Note: the PDK is modified. The flow below ran on IHP SG13G2 with a modified .lib file, in which the cells' delays, pin capacitances and power were randomly rescaled. The results are therefore not those of the original IHP SG13G2. The other PDK files (.lef, .gds, wire RC) are unchanged.

===== src/rtl/bcd_adjust_ctrl.sv =====
// -----------------------------------------------------------------------------
// bcd_adjust_ctrl
//   Multi-cycle sequencer for the x86 decimal-adjust instructions DAA/DAS (and
//   AAA/AAS when BCD_ASCII_ADJUST_EN is defined). It borrows the execute
//   stage's shared 8-bit adder/subtractor for one low-nibble step and one high
//   step. It then holds the adjusted result and flag write enables until
//   writeback accepts them.
//
//   Sequence: IDLE -> LOW -> HIGH -> DONE. An accept in DONE goes straight to
//   LOW, so back-to-back requests issue one every three cycles.
//
// Configuration macro:
//   BCD_ASCII_ADJUST_EN  defined     : AAA/AAS adjust AL/AH and set CF/AF.
//                        not defined : ops 10/11 take the same latency with
//                                      add_b = 0 and pass the operands through
//                                      unchanged (out_set_eflags = 0).
//
// Parameters:
//   FLAG_W          width of out_set_eflags
//                   (bit0 CF, bit1 PF, bit2 AF, bit3 ZF, bit4 SF, bit5 OF)
// Ports:
//   clk, reset      clock and synchronous active-high reset
//   in_valid/ready  request handshake; in_op 00 DAA, 01 DAS, 10 AAA, 11 AAS
//   in_al, in_ah    AL / AH operands; in_cf, in_af current CF / AF
//   add_a, add_b    shared adder operands; add_sub 1 = a-b, 0 = a+b
//   add_sum         adder result (combinational); add_cout carry/borrow out
//   out_valid/ready result handshake
//   out_al, out_ah  adjusted AL / AH; out_cf, out_af new CF / AF
//   out_set_eflags  flag write enables
// -----------------------------------------------------------------------------
module bcd_adjust_ctrl #(
  parameter int FLAG_W = 6
) (
  input  logic              clk,
  input  logic              reset,
  input  logic              in_valid,
  output logic              in_ready,
  input  logic [1:0]        in_op,
  input  logic [7:0]        in_al,
  input  logic [7:0]        in_ah,
  input  logic              in_cf,
  input  logic              in_af,
  output logic [7:0]        add_a,
  output logic [7:0]        add_b,
  output logic              add_sub,
  input  logic [7:0]        add_sum,
  input  logic              add_cout,
  output logic              out_valid,
  input  logic              out_ready,
  output logic [7:0]        out_al,
  output logic [7:0]        out_ah,
  output logic              out_cf,
  output logic              out_af,
  output logic [FLAG_W-1:0] out_set_eflags
);

  localparam int DATA_W = 8;

`ifdef BCD_ASCII_ADJUST_EN
  localparam logic ASCII_EN = 1'b1;
`else
  localparam logic ASCII_EN = 1'b0;
`endif

  localparam logic [FLAG_W-1:0] EF_DEC = FLAG_W'(6'b011111);
  localparam logic [FLAG_W-1:0] EF_ASC = FLAG_W'(6'b000101);

  typedef enum logic [1:0] {
    S_IDLE = 2'd0,
    S_LOW  = 2'd1,
    S_HIGH = 2'd2,
    S_DONE = 2'd3
  } state_t;

  state_t state, state_nxt;

  // Low-step correction: +/-06h when the low nibble needs adjusting.
  function automatic logic [DATA_W-1:0] low_adj(input logic c1);
    return c1 ? 8'h06 : 8'h00;
  endfunction

  // High-step correction: decimal ops fix the high nibble of AL (+/-60h),
  // ASCII ops carry/borrow a single unit into AH instead.
  function automatic logic [DATA_W-1:0] high_adj(input logic ascii,
                                                input logic c1,
                                                input logic c2);
    if (ascii) return c1 ? 8'h01 : 8'h00;
    return c2 ? 8'h60 : 8'h00;
  endfunction

  logic              accept;
  logic [1:0]        op_p0;
  logic [DATA_W-1:0] al_p0, ah_p0;
  logic              cf_p0, af_p0;
  logic [DATA_W-1:0] al1_p1;
  logic              cf1_p1;
  logic              c1, c2, dec_op, adj_en;

  assign in_ready  = !reset && (state == S_IDLE || (state == S_DONE && out_ready));
  assign accept    = in_valid && in_ready;
  assign out_valid = (state == S_DONE);

  assign c1     = (al_p0[3:0] > 4'd9) || af_p0;
  assign c2     = (al_p0 > 8'h99) || cf_p0;
  assign dec_op = !op_p0[1];
  // ASCII ops still run both steps when disabled, just with a zero addend.
  assign adj_en = dec_op || ASCII_EN;

  always_comb begin
    state_nxt = state;
    add_a     = '0;
    add_b     = '0;
    add_sub   = 1'b0;
    case (state)
      S_IDLE: begin
        if (accept) state_nxt = S_LOW;
      end
      S_LOW: begin
        state_nxt = S_HIGH;
        add_a     = al_p0;
        add_sub   = op_p0[0];
        add_b     = adj_en ? low_adj(c1) : '0;
      end
      S_HIGH: begin
        state_nxt = S_DONE;
        add_a     = dec_op ? al1_p1 : ah_p0;
        add_sub   = op_p0[0];
        add_b     = adj_en ? high_adj(!dec_op, c1, c2) : '0;
      end
      S_DONE: begin
        if (out_ready) state_nxt = accept ? S_LOW : S_IDLE;
      end
      default: state_nxt = S_IDLE;
    endcase
  end

  always_ff @(posedge clk) begin
    if (reset) state <= S_IDLE;
    else       state <= state_nxt;
  end

  // ---- p0: operand latch on accept ----
  always_ff @(posedge clk) begin
    if (accept) begin
      op_p0 <= in_op;
      al_p0 <= in_al;
      ah_p0 <= in_ah;
      cf_p0 <= in_cf;
      af_p0 <= in_af;
    end
  end

  // ---- p1: low-step result ----
  always_ff @(posedge clk) begin
    if (state == S_LOW) begin
      al1_p1 <= add_sum;
      cf1_p1 <= c1 && (cf_p0 || add_cout);
    end
  end

  // ---- p2: high-step result, held until writeback accepts ----
  always_ff @(posedge clk) begin
    if (reset) begin
      out_al         <= '0;
      out_ah         <= '0;
      out_cf         <= 1'b0;
      out_af         <= 1'b0;
      out_set_eflags <= '0;
    end else if (state == S_HIGH) begin
      if (dec_op) begin
        out_al         <= add_sum;
        out_ah         <= ah_p0;
        // A low-step carry on the add path implies AL >= FAh, so c2 already
        // covers it; the subtract path takes CF from c2 alone.
        out_cf         <= c2 || (cf1_p1 && !op_p0[0]);
        out_af         <= c1;
        out_set_eflags <= EF_DEC;
      end else if (ASCII_EN) begin
        out_al         <= {4'h0, al1_p1[3:0]};
        out_ah         <= add_sum;
        out_cf         <= c1;
        out_af         <= c1;
        out_set_eflags <= EF_ASC;
      end else begin
        out_al         <= al_p0;
        out_ah         <= ah_p0;
        out_cf         <= cf_p0;
        out_af         <= af_p0;
        out_set_eflags <= '0;
      end
    end
  end

endmodule


===== config.mk =====
export PLATFORM = ihp-sg13g2
export DESIGN_NAME = bcd_adjust_ctrl
export DESIGN_NICKNAME = d
export VERILOG_FILES = /design/src/rtl/bcd_adjust_ctrl.sv
export SDC_FILE = /design/constraint.sdc
export NUM_CORES = 1
export LEC_CHECK = 0
export BUFFER_PORTS_ARGS = -buffer_cell sg13g2_buf_2
export CORE_MARGIN = 20
export CORE_UTILIZATION = 35
export DETAILED_ROUTE_END_ITERATION = 8
export GPL_TIMING_DRIVEN = 1
export LIB_FILES = /design/modified/sg13g2_stdcell_typ_1p20V_25C.lib
export PLACE_DENSITY_LB_ADDON = 0.05
export RECOVER_POWER = 50
export SLEW_MARGIN = 10
export SYNTH_ARGS = -nofsm -noshare
export SYNTH_HDL_FRONTEND = slang
export SYNTH_SLANG_ARGS = --single-unit

===== constraint.sdc =====
create_clock -name clk -period 1.7 [get_ports clk]
set_input_delay 0 -clock clk [delete_from_list [all_inputs] [get_ports clk]]
set_output_delay 0 -clock clk [all_outputs]
set_load 0.05 [all_outputs]

===== ihp-sg13g2_excerpts/config.mk =====
# From ihp-sg13g2/config.mk (excerpt)
# A value set with ?= is a default, which the design's own settings replace.
export DONT_USE_CELLS += \
sg13g2_lgcp_1 \
sg13g2_sighold \
sg13g2_slgcp_1 \
sg13g2_dfrbp_2
export IO_PLACER_V ?= Metal2
export IO_PLACER_H ?= Metal3
export CORE_MARGIN ?= 17.5
export PLACE_DENSITY ?= 0.65
export MIN_ROUTING_LAYER    ?= Metal2
export MAX_ROUTING_LAYER    ?= Metal5

===== ihp-sg13g2_excerpts/tech.lef =====
# From ihp-sg13g2/lef/sg13g2_tech.lef (excerpt)
LAYER Metal1
  TYPE ROUTING ;
  DIRECTION HORIZONTAL ;
  PITCH 0.42 ;
  WIDTH 0.16 ;
END Metal1
LAYER Metal2
  TYPE ROUTING ;
  DIRECTION VERTICAL ;
  PITCH 0.48 ;
  WIDTH 0.20 ;
END Metal2
LAYER Metal3
  TYPE ROUTING ;
  DIRECTION HORIZONTAL ;
  PITCH 0.42 ;
  WIDTH 0.20 ;
END Metal3
LAYER Metal4
  TYPE ROUTING ;
  DIRECTION VERTICAL ;
  PITCH 0.48 ;
  WIDTH 0.20 ;
END Metal4
LAYER Metal5
  TYPE ROUTING ;
  DIRECTION HORIZONTAL ;
  PITCH 0.42 ;
  WIDTH 0.20 ;
END Metal5
# From ihp-sg13g2/lef/sg13g2_stdcell.lef (excerpt)
SITE CoreSite
  CLASS CORE ;
  SIZE 0.48 BY 3.78 ;
END CoreSite

===== ihp-sg13g2_excerpts/setRC.tcl =====
# From ihp-sg13g2/setRC.tcl (excerpt)
# kohm/um and pF/um, for estimates until the routed wires are extracted.
set_layer_rc -layer Metal2 -resistance 2.53519E-03 -capacitance 1.69121E-04
set_layer_rc -layer Metal3 -resistance 1.54329E-03 -capacitance 1.82832E-04
set_layer_rc -layer Metal4 -resistance 6.31424E-04 -capacitance 1.66454E-04
set_layer_rc -layer Metal5 -resistance 6.84051E-04 -capacitance 8.57431E-05
set_wire_rc -signal -resistance 2.07259E-03 -capacitance 1.73072E-04
set_wire_rc -clock -resistance 2.48603E-03 -capacitance 1.44812E-04

===== ihp-sg13g2_excerpts/modified/cells.lib =====
/* modified .lib: these are not the original PDK's values */
/* Excerpt of the modified library that the flow read. Cells: for some kinds of gate, the type with
   the most instances after synthesis (run 1). Some cells of the worst setup path after synthesis
   (run 1) are included. Some of that path's arcs have their delay table, with only the index points
   near the path's slews and loads. Of an arc's conditions, only those that set its delay on the
   path are kept. The other tables are samples, cut to their first index points. Everything else is
   left out. */
/* /design/modified/sg13g2_stdcell_typ_1p20V_25C.lib (modified) */
library (sg13g2_stdcell_typ_1p20V_25C) {
  delay_model : table_lookup;
  capacitive_load_unit (1,pf);
  leakage_power_unit : "1pW";
  time_unit : "1ns";
  voltage_unit : "1V";
  nom_voltage : 1.2;
  power_lut_template (POWER_7x7ds1) {
    variable_1 : input_transition_time;
    variable_2 : total_output_net_capacitance;
  }
  lu_table_template (TIMING_DELAY_7x7ds1) {
    variable_1 : input_net_transition;
    variable_2 : total_output_net_capacitance;
  }
  power_lut_template (passive_POWER_7x1ds1) {
    variable_1 : input_transition_time;
  }
  cell (sg13g2_a21oi_1) {
    area : 9.072;
    cell_leakage_power : 215.217;
    pin (Y) {
      direction : "output";
      function : "!((A1*A2)+B1)";
    }
    pin (A1) {
      direction : "input";
      capacitance : 0.00325503;
      rise_capacitance : 0.00322479;
      fall_capacitance : 0.00328527;
    }
    pin (A2) {
      direction : "input";
      capacitance : 0.00329345;
      rise_capacitance : 0.00334349;
      fall_capacitance : 0.00324341;
    }
    pin (B1) {
      direction : "input";
      capacitance : 0.00310855;
      rise_capacitance : 0.0031847;
      fall_capacitance : 0.00303241;
    }
  }
  cell (sg13g2_a21oi_2) {
    area : 14.5152;
    pin (Y) {
      direction : "output";
      function : "!((A1*A2)+B1)";
      timing () {
        related_pin : "A2";
        timing_sense : negative_unate;
        timing_type : combinational;
        cell_rise (TIMING_DELAY_7x7ds1) {
          index_1 ("0.0966, 0.174, 0.3294");
          index_2 ("0.0468, 0.078, 0.1296");
          values ( \
            "0.389564, 0.550577, 0.81631", \
            "0.43911, 0.60177, 0.867689", \
            "0.526631, 0.699522, 0.970905" \
          );
        }
      }
    }
    pin (A1) {
      direction : "input";
      capacitance : 0.00627808;
      rise_capacitance : 0.00621876;
      fall_capacitance : 0.0063374;
    }
    pin (A2) {
      direction : "input";
      capacitance : 0.0065667;
      rise_capacitance : 0.00666507;
      fall_capacitance : 0.00646834;
    }
    pin (B1) {
      direction : "input";
      capacitance : 0.00609132;
      rise_capacitance : 0.00624418;
      fall_capacitance : 0.00593844;
    }
  }
  cell (sg13g2_and2_2) {
    area : 10.8864;
    cell_leakage_power : 490.046;
    pin (X) {
      direction : "output";
      function : "(A*B)";
      timing () {
        related_pin : "B";
        timing_sense : positive_unate;
        timing_type : combinational;
        cell_rise (TIMING_DELAY_7x7ds1) {
          index_1 ("0.3294, 0.6408, 1.263");
          index_2 ("0.001, 0.0468, 0.078");
          values ( \
            "0.363254, 0.53123, 0.619394", \
            "0.471022, 0.65411, 0.741584", \
            "0.615868, 0.82817, 0.920002" \
          );
        }
      }
    }
    pin (A) {
      direction : "input";
      capacitance : 0.00225939;
      rise_capacitance : 0.00226295;
      fall_capacitance : 0.00225582;
    }
    pin (B) {
      direction : "input";
      capacitance : 0.00227237;
      rise_capacitance : 0.00232415;
      fall_capacitance : 0.00222058;
    }
  }
  cell (sg13g2_buf_1) {
    area : 7.2576;
    cell_leakage_power : 141.206;
    pin (X) {
      direction : "output";
      function : "A";
    }
    pin (A) {
      direction : "input";
      capacitance : 0.00210495;
      rise_capacitance : 0.00213224;
      fall_capacitance : 0.00207767;
    }
  }
  cell (sg13g2_buf_8) {
    area : 23.5872;
    pin (X) {
      direction : "output";
      function : "A";
      timing () {
        related_pin : "A";
        timing_sense : positive_unate;
        timing_type : combinational;
        cell_rise (TIMING_DELAY_7x7ds1) {
          index_1 ("0.0966, 0.174");
          index_2 ("0.001, 0.1872");
          values ( \
            "0.0992992, 0.177757", \
            "0.125373, 0.205911" \
          );
        }
      }
    }
    pin (A) {
      direction : "input";
      capacitance : 0.00796618;
      rise_capacitance : 0.00809923;
      fall_capacitance : 0.00783313;
    }
  }
  cell (sg13g2_dfrbpq_1) {
    area : 48.9888;
    cell_leakage_power : 673.881;
    pin (Q) {
      direction : "output";
      function : "IQ";
      timing () {
        related_pin : "CLK";
        timing_sense : non_unate;
        timing_type : rising_edge;
        cell_rise (TIMING_DELAY_7x7ds1) {
          index_1 ("0.0186, 0.0966, 0.174");
          index_2 ("0.001, 0.0234");
          values ( \
            "0.267294, 0.378861", \
            "0.33154, 0.44409", \
            "0.375434, 0.487777" \
          );
        }
      }
    }
    pin (CLK) {
      direction : "input";
      capacitance : 0.00324053;
      rise_capacitance : 0.00347414;
      fall_capacitance : 0.00296797;
      internal_power () {
        rise_power (passive_POWER_7x1ds1) {
          index_1 ("0.0186, 0.0966, 0.174");
          values ( \
            "0.00994212, 0.00959445, 0.00961821" \
          );
        }
      }
    }
    pin (D) {
      direction : "input";
      capacitance : 0.00166096;
      rise_capacitance : 0.00164915;
      fall_capacitance : 0.00167277;
    }
    pin (RESET_B) {
      direction : "input";
      capacitance : 0.00595139;
      rise_capacitance : 0.00596301;
      fall_capacitance : 0.0059417;
    }
    ff (IQ,IQN) {
      clear : "RESET_B'";
      clocked_on : "CLK";
      next_state : "D";
    }
  }
  cell (sg13g2_inv_1) {
    area : 5.4432;
    cell_leakage_power : 84.4243;
    pin (Y) {
      direction : "output";
      function : "!(A)";
      timing () {
        related_pin : "A";
        timing_sense : negative_unate;
        timing_type : combinational;
        cell_rise (TIMING_DELAY_7x7ds1) {
          index_1 ("0.0186, 0.0966, 0.174");
          index_2 ("0.001, 0.0234");
          values ( \
            "0.0261172, 0.107819", \
            "0.0505884, 0.161771", \
            "0.0628133, 0.204508" \
          );
        }
      }
    }
    pin (A) {
      direction : "input";
      capacitance : 0.0026954;
      rise_capacitance : 0.00274405;
      fall_capacitance : 0.00264677;
    }
  }
  cell (sg13g2_mux2_1) {
    area : 18.144;
    cell_leakage_power : 610.921;
    pin (X) {
      direction : "output";
      function : "(!S*A0)+(S*A1)";
      timing () {
        related_pin : "S";
        timing_sense : negative_unate;
        timing_type : combinational;
        when : "(A0 * !A1)";
        cell_fall (TIMING_DELAY_7x7ds1) {
          index_1 ("0.0186, 0.0966");
          index_2 ("0.001, 0.0234");
          values ( \
            "0.260581, 0.384806", \
            "0.323345, 0.447434" \
          );
        }
      }
      internal_power () {
        related_pin : "S";
        rise_power (POWER_7x7ds1) {
          index_1 ("0.0186, 0.0966, 0.174");
          index_2 ("0.001, 0.0234, 0.039");
          values ( \
            "0.00689835, 0.0071876, 0.0072085", \
            "0.00682893, 0.00710351, 0.0071479", \
            "0.00680521, 0.00702599, 0.00707281" \
          );
        }
      }
    }
    pin (A0) {
      direction : "input";
      capacitance : 0.00300299;
      rise_capacitance : 0.00304885;
      fall_capacitance : 0.00295713;
    }
    pin (A1) {
      direction : "input";
      capacitance : 0.00311538;
      rise_capacitance : 0.00316105;
      fall_capacitance : 0.00306971;
    }
    pin (S) {
      direction : "input";
      capacitance : 0.00545433;
      rise_capacitance : 0.00550432;
      fall_capacitance : 0.00540435;
    }
  }
  cell (sg13g2_nand2_1) {
    area : 7.2576;
    cell_leakage_power : 114.556;
    pin (Y) {
      direction : "output";
      function : "!(A*B)";
    }
    pin (A) {
      direction : "input";
      capacitance : 0.00317452;
      rise_capacitance : 0.0032204;
      fall_capacitance : 0.00312864;
    }
    pin (B) {
      direction : "input";
      capacitance : 0.00327593;
      rise_capacitance : 0.00340563;
      fall_capacitance : 0.00314622;
    }
  }
  cell (sg13g2_nand3_1) {
    area : 9.072;
    pin (Y) {
      direction : "output";
      function : "!(A*B*C)";
      timing () {
        related_pin : "A";
        timing_sense : negative_unate;
        timing_type : combinational;
        cell_fall (TIMING_DELAY_7x7ds1) {
          index_1 ("0.0186, 0.0966, 0.174, 0.3294");
          index_2 ("0.001, 0.0234");
          values ( \
            "0.0834662, 0.342462", \
            "0.131899, 0.412454", \
            "0.162703, 0.479425", \
            "0.205477, 0.591293" \
          );
        }
      }
    }
    pin (A) {
      direction : "input";
      capacitance : 0.00316775;
      rise_capacitance : 0.00320731;
      fall_capacitance : 0.00312818;
    }
    pin (B) {
      direction : "input";
      capacitance : 0.00331044;
      rise_capacitance : 0.0034264;
      fall_capacitance : 0.00319448;
    }
    pin (C) {
      direction : "input";
      capacitance : 0.00327709;
      rise_capacitance : 0.00341028;
      fall_capacitance : 0.0031439;
    }
  }
  cell (sg13g2_nor2_1) {
    area : 7.2576;
    cell_leakage_power : 155.896;
    pin (Y) {
      direction : "output";
      function : "!(A+B)";
      timing () {
        related_pin : "A";
        timing_sense : negative_unate;
        timing_type : combinational;
        cell_rise (TIMING_DELAY_7x7ds1) {
          index_1 ("0.0186, 0.0966, 0.174");
          index_2 ("0.001, 0.0234, 0.039");
          values ( \
            "0.0717309, 0.295688, 0.44921", \
            "0.112194, 0.348908, 0.502947", \
            "0.13418, 0.395345, 0.551348" \
          );
        }
      }
      internal_power () {
        related_pin : "B";
        rise_power (POWER_7x7ds1) {
          index_1 ("0.0186, 0.0966, 0.174");
          index_2 ("0.001, 0.0234, 0.039");
          values ( \
            "0.00163174, 0.00193694, 0.00193878", \
            "0.00157081, 0.00175191, 0.00177786", \
            "0.00168337, 0.00173576, 0.00174966" \
          );
        }
      }
    }
    pin (A) {
      direction : "input";
      capacitance : 0.00240214;
      rise_capacitance : 0.00237962;
      fall_capacitance : 0.00242465;
    }
    pin (B) {
      direction : "input";
      capacitance : 0.00230606;
      rise_capacitance : 0.00236429;
      fall_capacitance : 0.00224782;
    }
  }
  cell (sg13g2_o21ai_1) {
    area : 9.072;
    cell_leakage_power : 250.747;
    pin (Y) {
      direction : "output";
      function : "!((A1+A2)*B1)";
      timing () {
        related_pin : "A1";
        timing_sense : negative_unate;
        timing_type : combinational;
        cell_rise (TIMING_DELAY_7x7ds1) {
          index_1 ("0.0186, 0.0966");
          index_2 ("0.001, 0.0234");
          values ( \
            "0.100262, 0.33544", \
            "0.143022, 0.384048" \
          );
        }
      }
    }
    pin (A1) {
      direction : "input";
      capacitance : 0.00333783;
      rise_capacitance : 0.00342954;
      fall_capacitance : 0.00324613;
    }
    pin (A2) {
      direction : "input";
      capacitance : 0.00330719;
      rise_capacitance : 0.00349226;
      fall_capacitance : 0.00312212;
    }
    pin (B1) {
      direction : "input";
      capacitance : 0.00317753;
      rise_capacitance : 0.00326662;
      fall_capacitance : 0.00308844;
    }
  }
  cell (sg13g2_or2_1) {
    area : 9.072;
    cell_leakage_power : 258.514;
    pin (X) {
      direction : "output";
      function : "(A+B)";
      timing () {
        related_pin : "A";
        timing_sense : positive_unate;
        timing_type : combinational;
        cell_rise (TIMING_DELAY_7x7ds1) {
          index_1 ("0.0186, 0.0966");
          index_2 ("0.001, 0.0234, 0.039");
          values ( \
            "0.0873684, 0.189629, 0.25695", \
            "0.144972, 0.248043, 0.315447" \
          );
        }
      }
    }
    pin (A) {
      direction : "input";
      capacitance : 0.00219719;
      rise_capacitance : 0.00218878;
      fall_capacitance : 0.00220559;
    }
    pin (B) {
      direction : "input";
      capacitance : 0.00204444;
      rise_capacitance : 0.00209057;
      fall_capacitance : 0.00199829;
    }
  }
  cell (sg13g2_tiehi) {
    area : 7.2576;
    cell_leakage_power : 138.197;
    pin (L_HI) {
      direction : "output";
      function : "1";
    }
  }
}

Results with the modified .lib:
-- Use of the excerpt's cells after synthesis (run 1)
- cells by type (cell ; number ; area (µm²)):
    dfrbpq_1 ; 50 ; 2449.4
    mux2_1 ; 44 ; 798.3
    nor2_1 ; 23 ; 166.9
    nand2_1 ; 22 ; 159.7
    buf_1 ; 21 ; 152.4
    inv_1 ; 13 ; 70.8
    a21oi_1 ; 12 ; 108.9
    o21ai_1 ; 3 ; 27.2
    buf_8 ; 2 ; 47.2
    a21oi_2 ; 1 ; 14.5
    and2_2 ; 1 ; 10.9
    nand3_1 ; 1 ; 9.1
    or2_1 ; 1 ; 9.1
    tiehi ; 1 ; 7.3
    other types (8) ; 30 ; 293.6
    all cells ; 225 ; 4325.2

-- Cell delays on the worst setup path before layout (run 1)
No wires, ideal clock.
- path type: register to register
- clock arrival at the launching flip-flop: 0.0000 ns
- arc by arc (cell ; arc ; transitions ; input transition (ns) ; fanout ; output load (pF) ; cell delay (ns) ; arrival at the output (ns)):
    dfrbpq_1 ; CLK to Q ; rise to rise ; 0.0000 ; 8 ; 0.0208 ; 0.3502 ; 0.3502
    nand3_1 ; A to Y ; rise to fall ; 0.1590 ; 2 ; 0.0096 ; 0.2758 ; 0.6260
    a21oi_2 ; A2 to Y ; fall to rise ; 0.2321 ; 2 ; 0.0523 ; 0.5013 ; 1.1274
    and2_2 ; B to X ; rise to rise ; 0.4488 ; 2 ; 0.0162 ; 0.4622 ; 1.5896
    buf_8 ; A to X ; rise to rise ; 0.1234 ; 10 ; 0.0550 ; 0.1313 ; 1.7209
    mux2_1 ; S to X ; rise to fall ; 0.0472 ; 1 ; 0.0017 ; 0.2874 ; 2.0083
- arrival time: 2.0083 ns
- data required time: 1.4700 ns
- setup slack: -0.5382 ns

Results with the modified .lib:
==> results of run 1 <==
==> worst max-delay path, delay by kind of cell, from the launching register on <==
kind	cells	cell delay [ns]
AO/OA/AOI/OAI	1	0.12
buffers and inverters	4	0.42
flip-flops	1	0.35
multiplexers	1	0.29
AND/OR/NAND/NOR	2	0.50
==> power by group through the flow <==
stage / registers [uW] / logic (uW) / clock network, uW
floorplan: 1830 / 402 / 0
global placement: 1810 / 660 / 0
detailed placement: 1810 / 664 / 0
CTS: 1790 / 680 / 544
global route: 1800 / 803 / 586
finish: 1780 / 737 / 526
==> per-stage QoR <==
| step | std cells | instance area (um2) |
|---|---|---|
| floorplan | 278 | 4720 |
| global placement | 357 | 5550 |
| detailed placement | 357 | 5550 |
| CTS | 387 | 5930 |
| global route | 400 | 6230 |
| finish | 400 | 6230 |
==> final cells by class <==
type	instances	area share
clock buffers	15	0.0350
inverters	13	0.0117
multi-input cells	137	0.265
flip-flops and latches	50	0.394
tie cells	55	0.0641
repair buffers	130	0.230
==> kinds of logic after synthesis <==
group	synth area share
AND/OR/NAND/NOR	0.122
flip-flops	0.566
multiplexers	0.185
buffers and inverters	0.0625
AO/OA/AOI/OAI	0.0612
other	0.00336
==> synth_stat cells, drive strengths merged <==
cell / n / share of area
a21oi: 13 / 0.029
nand2b: 1 / 0.0021
dfrbpq: 50 / 0.57
inv: 13 / 0.016
nor2b: 2 / 0.0042
o21ai: 3 / 0.0063
a21o: 1 / 0.0029
nor2: 23 / 0.039
and2: 2 / 0.0046
tielo: 1 / 0.0017
buf: 23 / 0.046
mux2: 44 / 0.18
a22oi: 8 / 0.020
a221oi: 1 / 0.0034
nand2: 22 / 0.037
or2: 1 / 0.0021
nor3: 15 / 0.031
tiehi: 1 / 0.0017
nand3: 1 / 0.0021
==> timing repair <==
item                                   in CTS  in global routing
setup buffers                              14                 18
endpoints found under the hold margin       2                  0
setup endpoints to repair                  29                 37
hold buffers                                1                  0
gates resized for setup                     9                 40
pin swaps                                   1                 11
==> sequential cells by signal (all words and copies together), names as in the netlist, 2 cells and up <==
name    flops
state       2
out_ah      8
op_p0       2
al1_p1      8
out_al      8
al_p0       8
ah_p0       8
==> worst max-delay path by stage <==
stage / slack [ns] / to / start
4_1_cts: -0.07 / al_p0[2] / state[0]
2_1_floorplan: -0.46 / op_p0[1] / state[1]
6_report: -0.18 / al_p0[0] / state[0]
5_1_grt: -0.30 / al_p0[2] / state[0]
3_3_place_gp: -0.04 / op_p0[1] / state[1]
3_5_place_dp: -0.08 / al_p0[2] / state[1]
==> metal layers <==
metal   GRT usage  part of all wire
Metal2      0.138              0.53
Metal3      0.101              0.47
Metal4          0            0.0044
Metal5          0                 0
==> flow_summary.json, run 1 <==
{
  "taps": 0,
  "dr_wl_metal3_um": 4570,
  "tns_ns": -3.59,
  "power.combinational.fraction": 0.242,
  "p_seq_frac": 0.585,
  "synth-seq-area-share": 0.566,
  "grt_start_max_net_pins": 9,
  "vias_per_cell": 4.68,
  "power.total_uw": 3040,
  "fin_util": 0.530,
  "timing.critical_path.to_type": "flip-flop",
  "pre_cts_slack_ns": -0.0781,
  "crit_fanout": 6,
  "hold-path-endpoint": "ah_p0[3]",
  "report.final.slew_viol_count": 0,
  "rr_startpoint": "state[0]",
  "synth_cell_types": 22,
  "grt_setup_unrepaired": "true",
  "later_pin_clock_latency_in_the_skew_report_ns": 0.25,
  "ctsHtreeMaxLevel": 3,
  "regArea_mm2": 0.00245,
  "finalCriticalPeriod_ns": 1.88,
  "min_from": "in_ah[3]",
  "synth_cell_area_mm2": 0.00433,
  "clock_skew_ns": 0.00434,
  "die_x_um": 151,
  "gr-total-overflow": 0,
  "final.setup.worst_slack_ns": -0.182,
  "timing_worst_setup_path_type": "flip-flop to flip-flop",
  "drive_above_1_share": 0.263,
  "wl_metal2_um": 5180,
  "fin_crit_sh": 1.11,
  "route.detailed.wl_per_inst_um": 24.5,
  "start_util": 0.369,
  "worst-r2r-setup-slack_ns": -0.18,
  "outcome": "finished with violations",
  "holdPathStages": 2,
  "vdd.ir_drop.worst_v": 0.0105,
  "avgSynthCellArea_um2": 19.2,
  "die_area_mm2": 0.0229,
  "detailedPlacementHpwl_um": 7560,
  "fanout_violations": 0,
  "grtUsageTotal": 0.0586,
  "static-leakage-power_uw": 0.831,
  "clock.fmax_ghz": 0.531,
  "number_of_buffers_added_by_the_clock_tree_synthesis_step": 9,
  "r2r_cells": 8,
  "mostFrequentLayoutCell": "sg13g2_buf_1",
  "vias": 1870,
  "ant_nets": 0,
  "multi_input_comb_area_mm2": 0.00165,
  "cts_root_buf": "sg13g2_buf_4",
  "crit_path_most_repeated_cell": "sg13g2_buf_2",
  "worst_hold_margin_ns": 0.0602,
  "p_sw_uw": 807,
  "drc": 0,
  "drt-total-wl_um": 9790,
  "tightestPinTransition_ns": 0.262,
  "num_antenna_cells": 0,
  "r2r_end": "al_p0[0]",
  "power.density_cell_area_mw_per_mm2": 488,
  "n_fill_cell": 693,
  "grt_pass1_vias": 2099,
  "finalWeightedCongestion": 0.506,
  "area_growth_pct": 43.9,
  "hold_path.class": "primary input to flip-flop",
  "path_cells": "nand3_1 -> buf_2 -> buf_2 -> a21oi_2 -> and2_2 -> buf_8 -> buf_1 -> mux2_1",
  "drtPass1Iterations": 4,
  "critPathLaunchType": "flip-flop",
  "critical_path.slowest_cell": "sg13g2_dfrbpq_2",
  "first_pass_grt_wire_length_um": 14300,
  "clk_pin_slew_ns": 0.06,
  "final_net_count": 429,
  "max-cap-violations": 0,
  "layout_common_cells": "57 x sg13g2_buf_1, 50 x sg13g2_tiehi, 48 x sg13g2_buf_2",
  "proportion_of_total_power_due_to_net_switching": 0.265,
  "synth.yosys.warnings": 1,
  "die_h_um": 151,
  "timing.slew.headroom": 0.895,
  "rows": 28,
  "setup_violations_final": 21,
  "synth-seq-cells": 50,
  "postSynthCellCount": 225,
  "dr.first_iter.drc_count": 63,
  "report.final.hold_viol_count": 0,
  "violations": "negative setup slack",
  "place.port_buffers": 70,
  "io-pin-count": 76,
  "grt_antenna_before_repair": 0,
  "clock_sinks": 50,
  "cts_tree": "done",
  "worst-endpoint-arrival_ns": 1.92,
  "metal4RoutedLength_um": 43,
  "required_ns": 1.74,
  "cts-root-to-sink-buffers": 2,
  "clockPowerShare": 0.173,
  "intPower_uw": 2230,
  "area_inside_the_core_boundary_mm2": 0.0117,
  "largest_stage_delay_worst_path_ns": 0.35
}
(Power assumes the default switching activity.)
==> run 2: changes to the inputs <==
--- a/config.mk
+++ b/config.mk
@@ -5,6 +5,7 @@
 export SDC_FILE = /design/constraint.sdc
 export NUM_CORES = 1
 export LEC_CHECK = 0
+export ABC_AREA = 1
 export BUFFER_PORTS_ARGS = -buffer_cell sg13g2_buf_2
 export CORE_MARGIN = 20
 export CORE_UTILIZATION = 35
Results with the modified .lib:
==> flow_summary.json, run 2 <==
{
  "outcome": "finished with violations",
  "violations": "negative setup slack",
  "ant_nets": 0,
  "regArea_mm2": 0.00245,
  "n_fill_cell": 728,
  "proportion_of_total_power_due_to_net_switching": 0.344,
  "fanout_violations": 0,
  "intPower_uw": 2680,
  "cp_top_family": "simple AND/OR/NAND/NOR gates",
  "detailedPlacementHpwl_um": 7810,
  "cts-root-to-sink-buffers": 2,
  "clock_skew_ns": 0.00607,
  "metal4RoutedLength_um": 55,
  "grt_antenna_before_repair": 0,
  "dr_wl_metal3_um": 4510,
  "pre_cts_slack_ns": -0.0549,
  "timing_worst_setup_path_type": "flip-flop to flip-flop",
  "clockPowerShare": 0.133,
  "grt_pass1_vias": 2378,
  "wp_buf_inv": 5,
  "critical_path.slowest_cell": "sg13g2_dfrbpq_2",
  "die_h_um": 154,
  "grt_setup_unrepaired": "true",
  "dr.first_iter.drc_count": 72,
  "finalWeightedCongestion": 0.529,
  "synth-seq-area-share": 0.541,
  "placed_cells_incl_taps": 417,
  "cts_root_buf": "sg13g2_buf_4",
  "synth_cell_types": 20,
  "mostFrequentLayoutCell": "sg13g2_buf_1",
  "static-leakage-power_uw": 0.850,
  "grtUsageTotal": 0.0596,
  "p_seq_frac": 0.502,
  "finish.cell_count_without_fillers": 481,
  "critPathLaunchType": "flip-flop",
  "grt_start_max_net_pins": 9,
  "place.port_buffers": 70,
  "number_of_buffers_added_by_the_clock_tree_synthesis_step": 9,
  "synth-seq-cells": 50,
  "r2r_end": "ah_p0[0]",
  "postSynthCellCount": 280,
  "clk_pin_slew_ns": 0.06,
  "vias_per_cell": 4.54,
  "synth.cells.most_frequent": "50 x sg13g2_dfrbpq_1, 42 x sg13g2_nor2_1, 37 x sg13g2_o21ai_1",
  "post-synth-top-area-fraction": 0.541,
  "setup_violations_final": 23,
  "r2r_cells": 10,
  "timing.slew.headroom": 0.863,
  "rows": 29,
  "drive_above_1_share": 0.281,
  "post-synth-top-count-cell": "sg13g2_dfrbpq_1",
  "worstSetupStartpoint": "state[0]",
  "holdPathStages": 3,
  "worst-endpoint-arrival_ns": 1.79,
  "area_growth_pct": 49.1,
  "synth_area_leader_cell": "sg13g2_dfrbpq_1",
  "area_inside_the_core_boundary_mm2": 0.0124,
  "layout_common_cells": "66 x sg13g2_buf_1, 50 x sg13g2_tiehi, 48 x sg13g2_dfrbpq_1",
  "p_sw_uw": 1410,
  "crit_end": "ah_p0[0]",
  "taps": 0,
  "drc": 0,
  "start_util": 0.365,
  "path_cells": "inv_4 -> nand2_2 -> buf_1 -> nand2_2 -> nor2_2 -> and2_2 -> buf_8 -> buf_8 -> buf_1 -> o21ai_1",
  "cts_tree": "done",
  "wl_metal2_um": 5480,
  "hold_path.class": "primary input to flip-flop",
  "die_x_um": 154,
  "gr-total-overflow": 0,
  "avgSynthCellArea_um2": 16.2,
  "route.detailed.wl_per_inst_um": 20.9,
  "drt-total-wl_um": 10000,
  "required_ns": 1.73,
  "max-cap-violations": 0,
  "tightestPinTransition_ns": 0.343,
  "synth.yosys.warnings": 1,
  "vdd.ir_drop.worst_v": 0.00792,
  "drtPass1Iterations": 4,
  "num_antenna_cells": 0,
  "dominantRegCellSynth": "sg13g2_dfrbpq_1",
  "later_pin_clock_latency_in_the_skew_report_ns": 0.25,
  "report.final.slew_viol_count": 0,
  "power.density_cell_area_mw_per_mm2": 606,
  "synth_cell_area_mm2": 0.00453,
  "final_net_count": 509,
  "final.setup.worst_slack_ns": -0.0587,
  "fin_crit_sh": 1.03,
  "timing.critical_path.to_type": "flip-flop",
  "worst-r2r-setup-slack_ns": -0.06,
  "ctsHtreeMaxLevel": 3,
  "die_area_mm2": 0.0236,
  "synth_area_leaders": "sg13g2_dfrbpq_1 54%, sg13g2_o21ai_1 7.4%, sg13g2_nor2_1 6.7%",
  "rr_startpoint": "state[0]",
  "crit_cells": 10,
  "crit_fanout": 6,
  "io-pin-count": 76,
  "first_pass_grt_wire_length_um": 15500,
  "report.final.hold_viol_count": 0,
  "finalCriticalPeriod_ns": 1.76,
  "largest_stage_delay_worst_path_ns": 0.36,
  "vias": 2182,
  "clock_sinks": 50,
  "clock.fmax_ghz": 0.569,
  "multi_input_comb_area_mm2": 0.00166,
  "power.combinational.fraction": 0.365
}
## run 2: cell types whose count changed in the layout (fill, tap and decap cells not counted), moves of 15 or more
cell	before	now
sg13g2_a21oi_1	11	31
sg13g2_inv_1	12	27
sg13g2_mux2_1	44	8
sg13g2_o21ai_1	3	37
sg13g2_dlygate4sd3_1	1	19
sg13g2_nor2_2	3	18
sg13g2_nand2_2	3	21
## run 2: layout make-up
type,count,area share
clock buffer,16,0.0333
sequential,50,0.363
tie,55,0.0591
multi-input combinational,174,0.246
inverter,30,0.0271
timing repair buffer,156,0.272
## run 2: logic make-up after synthesis
family | Yosys count | share of synthesized area
compound gates | 70 | 0.141
buf+inv | 54 | 0.106
flops | 50 | 0.541
mux | 8 | 0.0320
other cells | 2 | 0.00320
simple gates | 96 | 0.177
## run 2: repair_timing
action	4_1_cts	5_1_grt
hold buffers	19	0
pin swaps	14	19
resized for setup	42	23
endpoints found under the hold margin	19	0
setup endpoints to repair	32	40
setup buffers	22	8
## run 2: worst min-delay path: stages
cell and delay [ns]:
sg13g2_buf_2 0.07, sg13g2_nand2_2 0.06, sg13g2_o21ai_1 0.07
## run 2: worst min-delay path by stage
stage / from / to / slack (ns)
finish: in_ah[6] / ah_p0[6] / 0.01
floorplan: reset / out_set_eflags[3] / 0.10
detailed placement: in_ah[1] / ah_p0[1] / 0.26
global route: reset / out_ah[4] / 0.006
global placement: in_al[5] / al_p0[5] / 0.26
CTS: reset / out_ah[4] / 0.0005
## run 2: routing by layer
metal / track usage / up-vias / share of wire
Metal1: - / 1270 / -
Metal2: 0.150 / 900 / 0.55
Metal3: 0.0947 / 12 / 0.45
Metal4: 0 / 0 / 0.0055
Metal5: 0 / - / 0
## run 2: per-stage QoR
stage / total power (uW) / util / TNS (ns) / hold slack [ns] / cell area [um2]
2_1_floorplan: 2960 / - / -5.44 / 0.102 / 4940
3_3_place_gp: 3350 / 0.453 / -0.0658 / 0.259 / 5620
3_5_place_dp: 3360 / 0.453 / -0.438 / 0.263 / 5620
4_1_cts: 4080 / 0.530 / -0.372 / 0.000529 / 6590
5_1_grt: 4330 / 0.544 / -4.73 / 0.00638 / 6750
6_report: 4090 / 0.544 / -0.841 / 0.0118 / 6750
## run 2: power by group through the flow
stage / logic [uW] / clock network (uW) / registers, uW
6_report: 1500 / 543 / 2050
5_1_grt: 1650 / 604 / 2090
4_1_cts: 1460 / 567 / 2060
3_5_place_dp: 1280 / 0 / 2080
3_3_place_gp: 1270 / 0 / 2070
2_1_floorplan: 779 / 0 / 2180
==> run 3: changes to the inputs <==
--- a/config.mk
+++ b/config.mk
@@ -12,7 +12,7 @@
 export DETAILED_ROUTE_END_ITERATION = 8
 export GPL_TIMING_DRIVEN = 1
 export LIB_FILES = /design/modified/sg13g2_stdcell_typ_1p20V_25C.lib
-export PLACE_DENSITY_LB_ADDON = 0.05
+export PLACE_DENSITY_LB_ADDON = 0.25
 export RECOVER_POWER = 50
 export SLEW_MARGIN = 10
 export SYNTH_ARGS = -nofsm -noshare
Results with the modified .lib:
==> flow_summary.json, run 3 (same netlist as run 2, synthesis figures left out) <==
{
  "io-pin-count": 76,
  "area_inside_the_core_boundary_mm2": 0.0124,
  "worst-endpoint-arrival_ns": 1.73,
  "drc": 0,
  "n_fill_cell": 744,
  "dr_wl_metal3_um": 4320,
  "timing.slew.headroom": 0.875,
  "timing.critical_path.to_type": "flip-flop",
  "power.density_cell_area_mw_per_mm2": 619,
  "timing_worst_setup_path_type": "flip-flop to flip-flop",
  "route.detailed.wl_per_inst_um": 21.8,
  "tns_ns": -0.0601,
  "grt_pass1_vias": 2267,
  "ctsHtreeMaxLevel": 3,
  "tightestPinTransition_ns": 0.314,
  "start_util": 0.365,
  "critical_path.slowest_cell": "sg13g2_dfrbpq_2",
  "static-leakage-power_uw": 0.886,
  "clock_skew_ns": 0.00531,
  "report.final.slew_viol_count": 0,
  "grt_setup_unrepaired": "true",
  "clk_pin_slew_ns": 0.06,
  "setup_violations_final": 3,
  "cts_root_buf": "sg13g2_buf_4",
  "critPathLaunchType": "flip-flop",
  "grt_start_max_net_pins": 9,
  "layout_common_cells": "50 x sg13g2_tiehi, 47 x sg13g2_dfrbpq_1, 47 x sg13g2_buf_1",
  "max-cap-violations": 0,
  "fin_crit_sh": 1.02,
  "path_cells": "inv_4 -> nor2_2 -> buf_8 -> inv_8 -> nand2_2 -> nor2_2 -> and2_2 -> buf_8 -> buf_16 -> nand2_2 -> o21ai_1",
  "die_area_mm2": 0.0236,
  "die_x_um": 154,
  "number_of_buffers_added_by_the_clock_tree_synthesis_step": 9,
  "finalCriticalPeriod_ns": 1.74,
  "taps": 0,
  "largest_stage_delay_worst_path_ns": 0.35,
  "cp_top_family": "simple AND/OR/NAND/NOR gates",
  "final.setup.worst_slack_ns": -0.0388,
  "placed_cells_incl_taps": 409,
  "die_h_um": 154,
  "grtUsageTotal": 0.0569,
  "clock.fmax_ghz": 0.575,
  "clock_sinks": 50,
  "dr.first_iter.drc_count": 69,
  "rows": 29,
  "later_pin_clock_latency_in_the_skew_report_ns": 0.25,
  "drt-total-wl_um": 9900,
  "fanout_violations": 0,
  "cts-root-to-sink-buffers": 2,
  "metal4RoutedLength_um": 99,
  "outcome": "finished with violations",
  "drive_above_1_share": 0.295,
  "crit_fanout": 7,
  "grt_antenna_before_repair": 0,
  "final_net_count": 482,
  "violations": "negative setup slack",
  "hold_path.class": "primary input to flip-flop",
  "drtPass1Iterations": 4,
  "detailedPlacementHpwl_um": 7820,
  "place.port_buffers": 70,
  "mostFrequentLayoutCell": "sg13g2_tiehi",
  "wp_buf_inv": 5,
  "area_growth_pct": 43.5,
  "finalWeightedCongestion": 0.539,
  "required_ns": 1.69,
  "vias_per_cell": 4.67,
  "report.final.hold_viol_count": 0,
  "first_pass_grt_wire_length_um": 14800,
  "num_antenna_cells": 0,
  "finish.cell_count_without_fillers": 454,
  "cts_tree": "done",
  "vdd.ir_drop.worst_v": 0.00592,
  "ant_nets": 0,
  "worst_hold_margin_ns": 0.00818,
  "gr-total-overflow": 0,
  "vias": 2119,
  "wl_metal2_um": 5480
}
[run 3: worst register-to-register path, stage delays in order (launching register included)]
cell             delay, ns
sg13g2_dfrbpq_2       0.35
sg13g2_inv_4          0.05
sg13g2_nor2_2         0.07
sg13g2_buf_8          0.10
sg13g2_inv_8          0.03
sg13g2_nand2_2        0.08
sg13g2_nor2_2         0.12
sg13g2_and2_2         0.30
sg13g2_buf_8          0.14
sg13g2_buf_16         0.09
sg13g2_nand2_2        0.08
sg13g2_o21ai_1        0.08
[run 3: path summary, 6_finish.rpt]
kind	from	endpoint	slack (ns)	depth (start not counted)
worst max-delay path	state[0]	ah_p0[3]	-0.04	11
worst max register to register	state[0]	ah_p0[3]	-0.04	11
worst min register to register	al_p0[3]	al_p0[3]	0.53	2
worst min-delay path	in_al[2]	al_p0[2]	0.008	3
[run 3: layout make-up]
| cell class | instances | area, um2 | area share |
|---|---|---|---|
| sequential | 50 | 2450 | 0.378 |
| multi-input combinational | 174 | 1660 | 0.255 |
| timing repair buffer | 129 | 1580 | 0.243 |
| tie | 55 | 399 | 0.0614 |
| clock buffer | 16 | 225 | 0.0346 |
| inverter | 30 | 183 | 0.0282 |
[run 3: repair_timing]
| action | CTS | global route |
|---|---|---|
| resized for setup | 41 | 27 |
| setup buffers | 7 | 9 |
| endpoints found under the setup margin | 22 | 32 |
| cloned | 0 | 0 |
| hold endpoints to repair | 17 | 0 |
| pin swaps | 8 | 8 |
| hold buffers | 14 | 0 |
[run 3: stage by stage]
stage,setup slack [ns],area [um2],power [uW],utilization
after floorplan,-0.263,4940,2960,-
after global placement,-0.0205,5530,3300,0.445
after detailed placement,-0.0595,5530,3330,0.445
after CTS,-0.0320,6240,3990,0.503
after global routing,-0.134,6500,4260,0.523
final,-0.0388,6500,4020,0.523
[run 3: metal layers]
| metal | GRT usage | part of all wire | vias up |
|---|---|---|---|
| Metal3 | 0.0905 | 0.44 | 28 |
| Metal1 | - | - | 1213 |
| Metal2 | 0.143 | 0.55 | 878 |
| Metal4 | 0 | 0.010 | 0 |
| Metal5 | 0 | 0 | - |
[run 3: report_power, final]
group / internal (uW) / switching (uW)
logic: 475 / 948
clock network: 243 / 290
registers: 1920 / 142
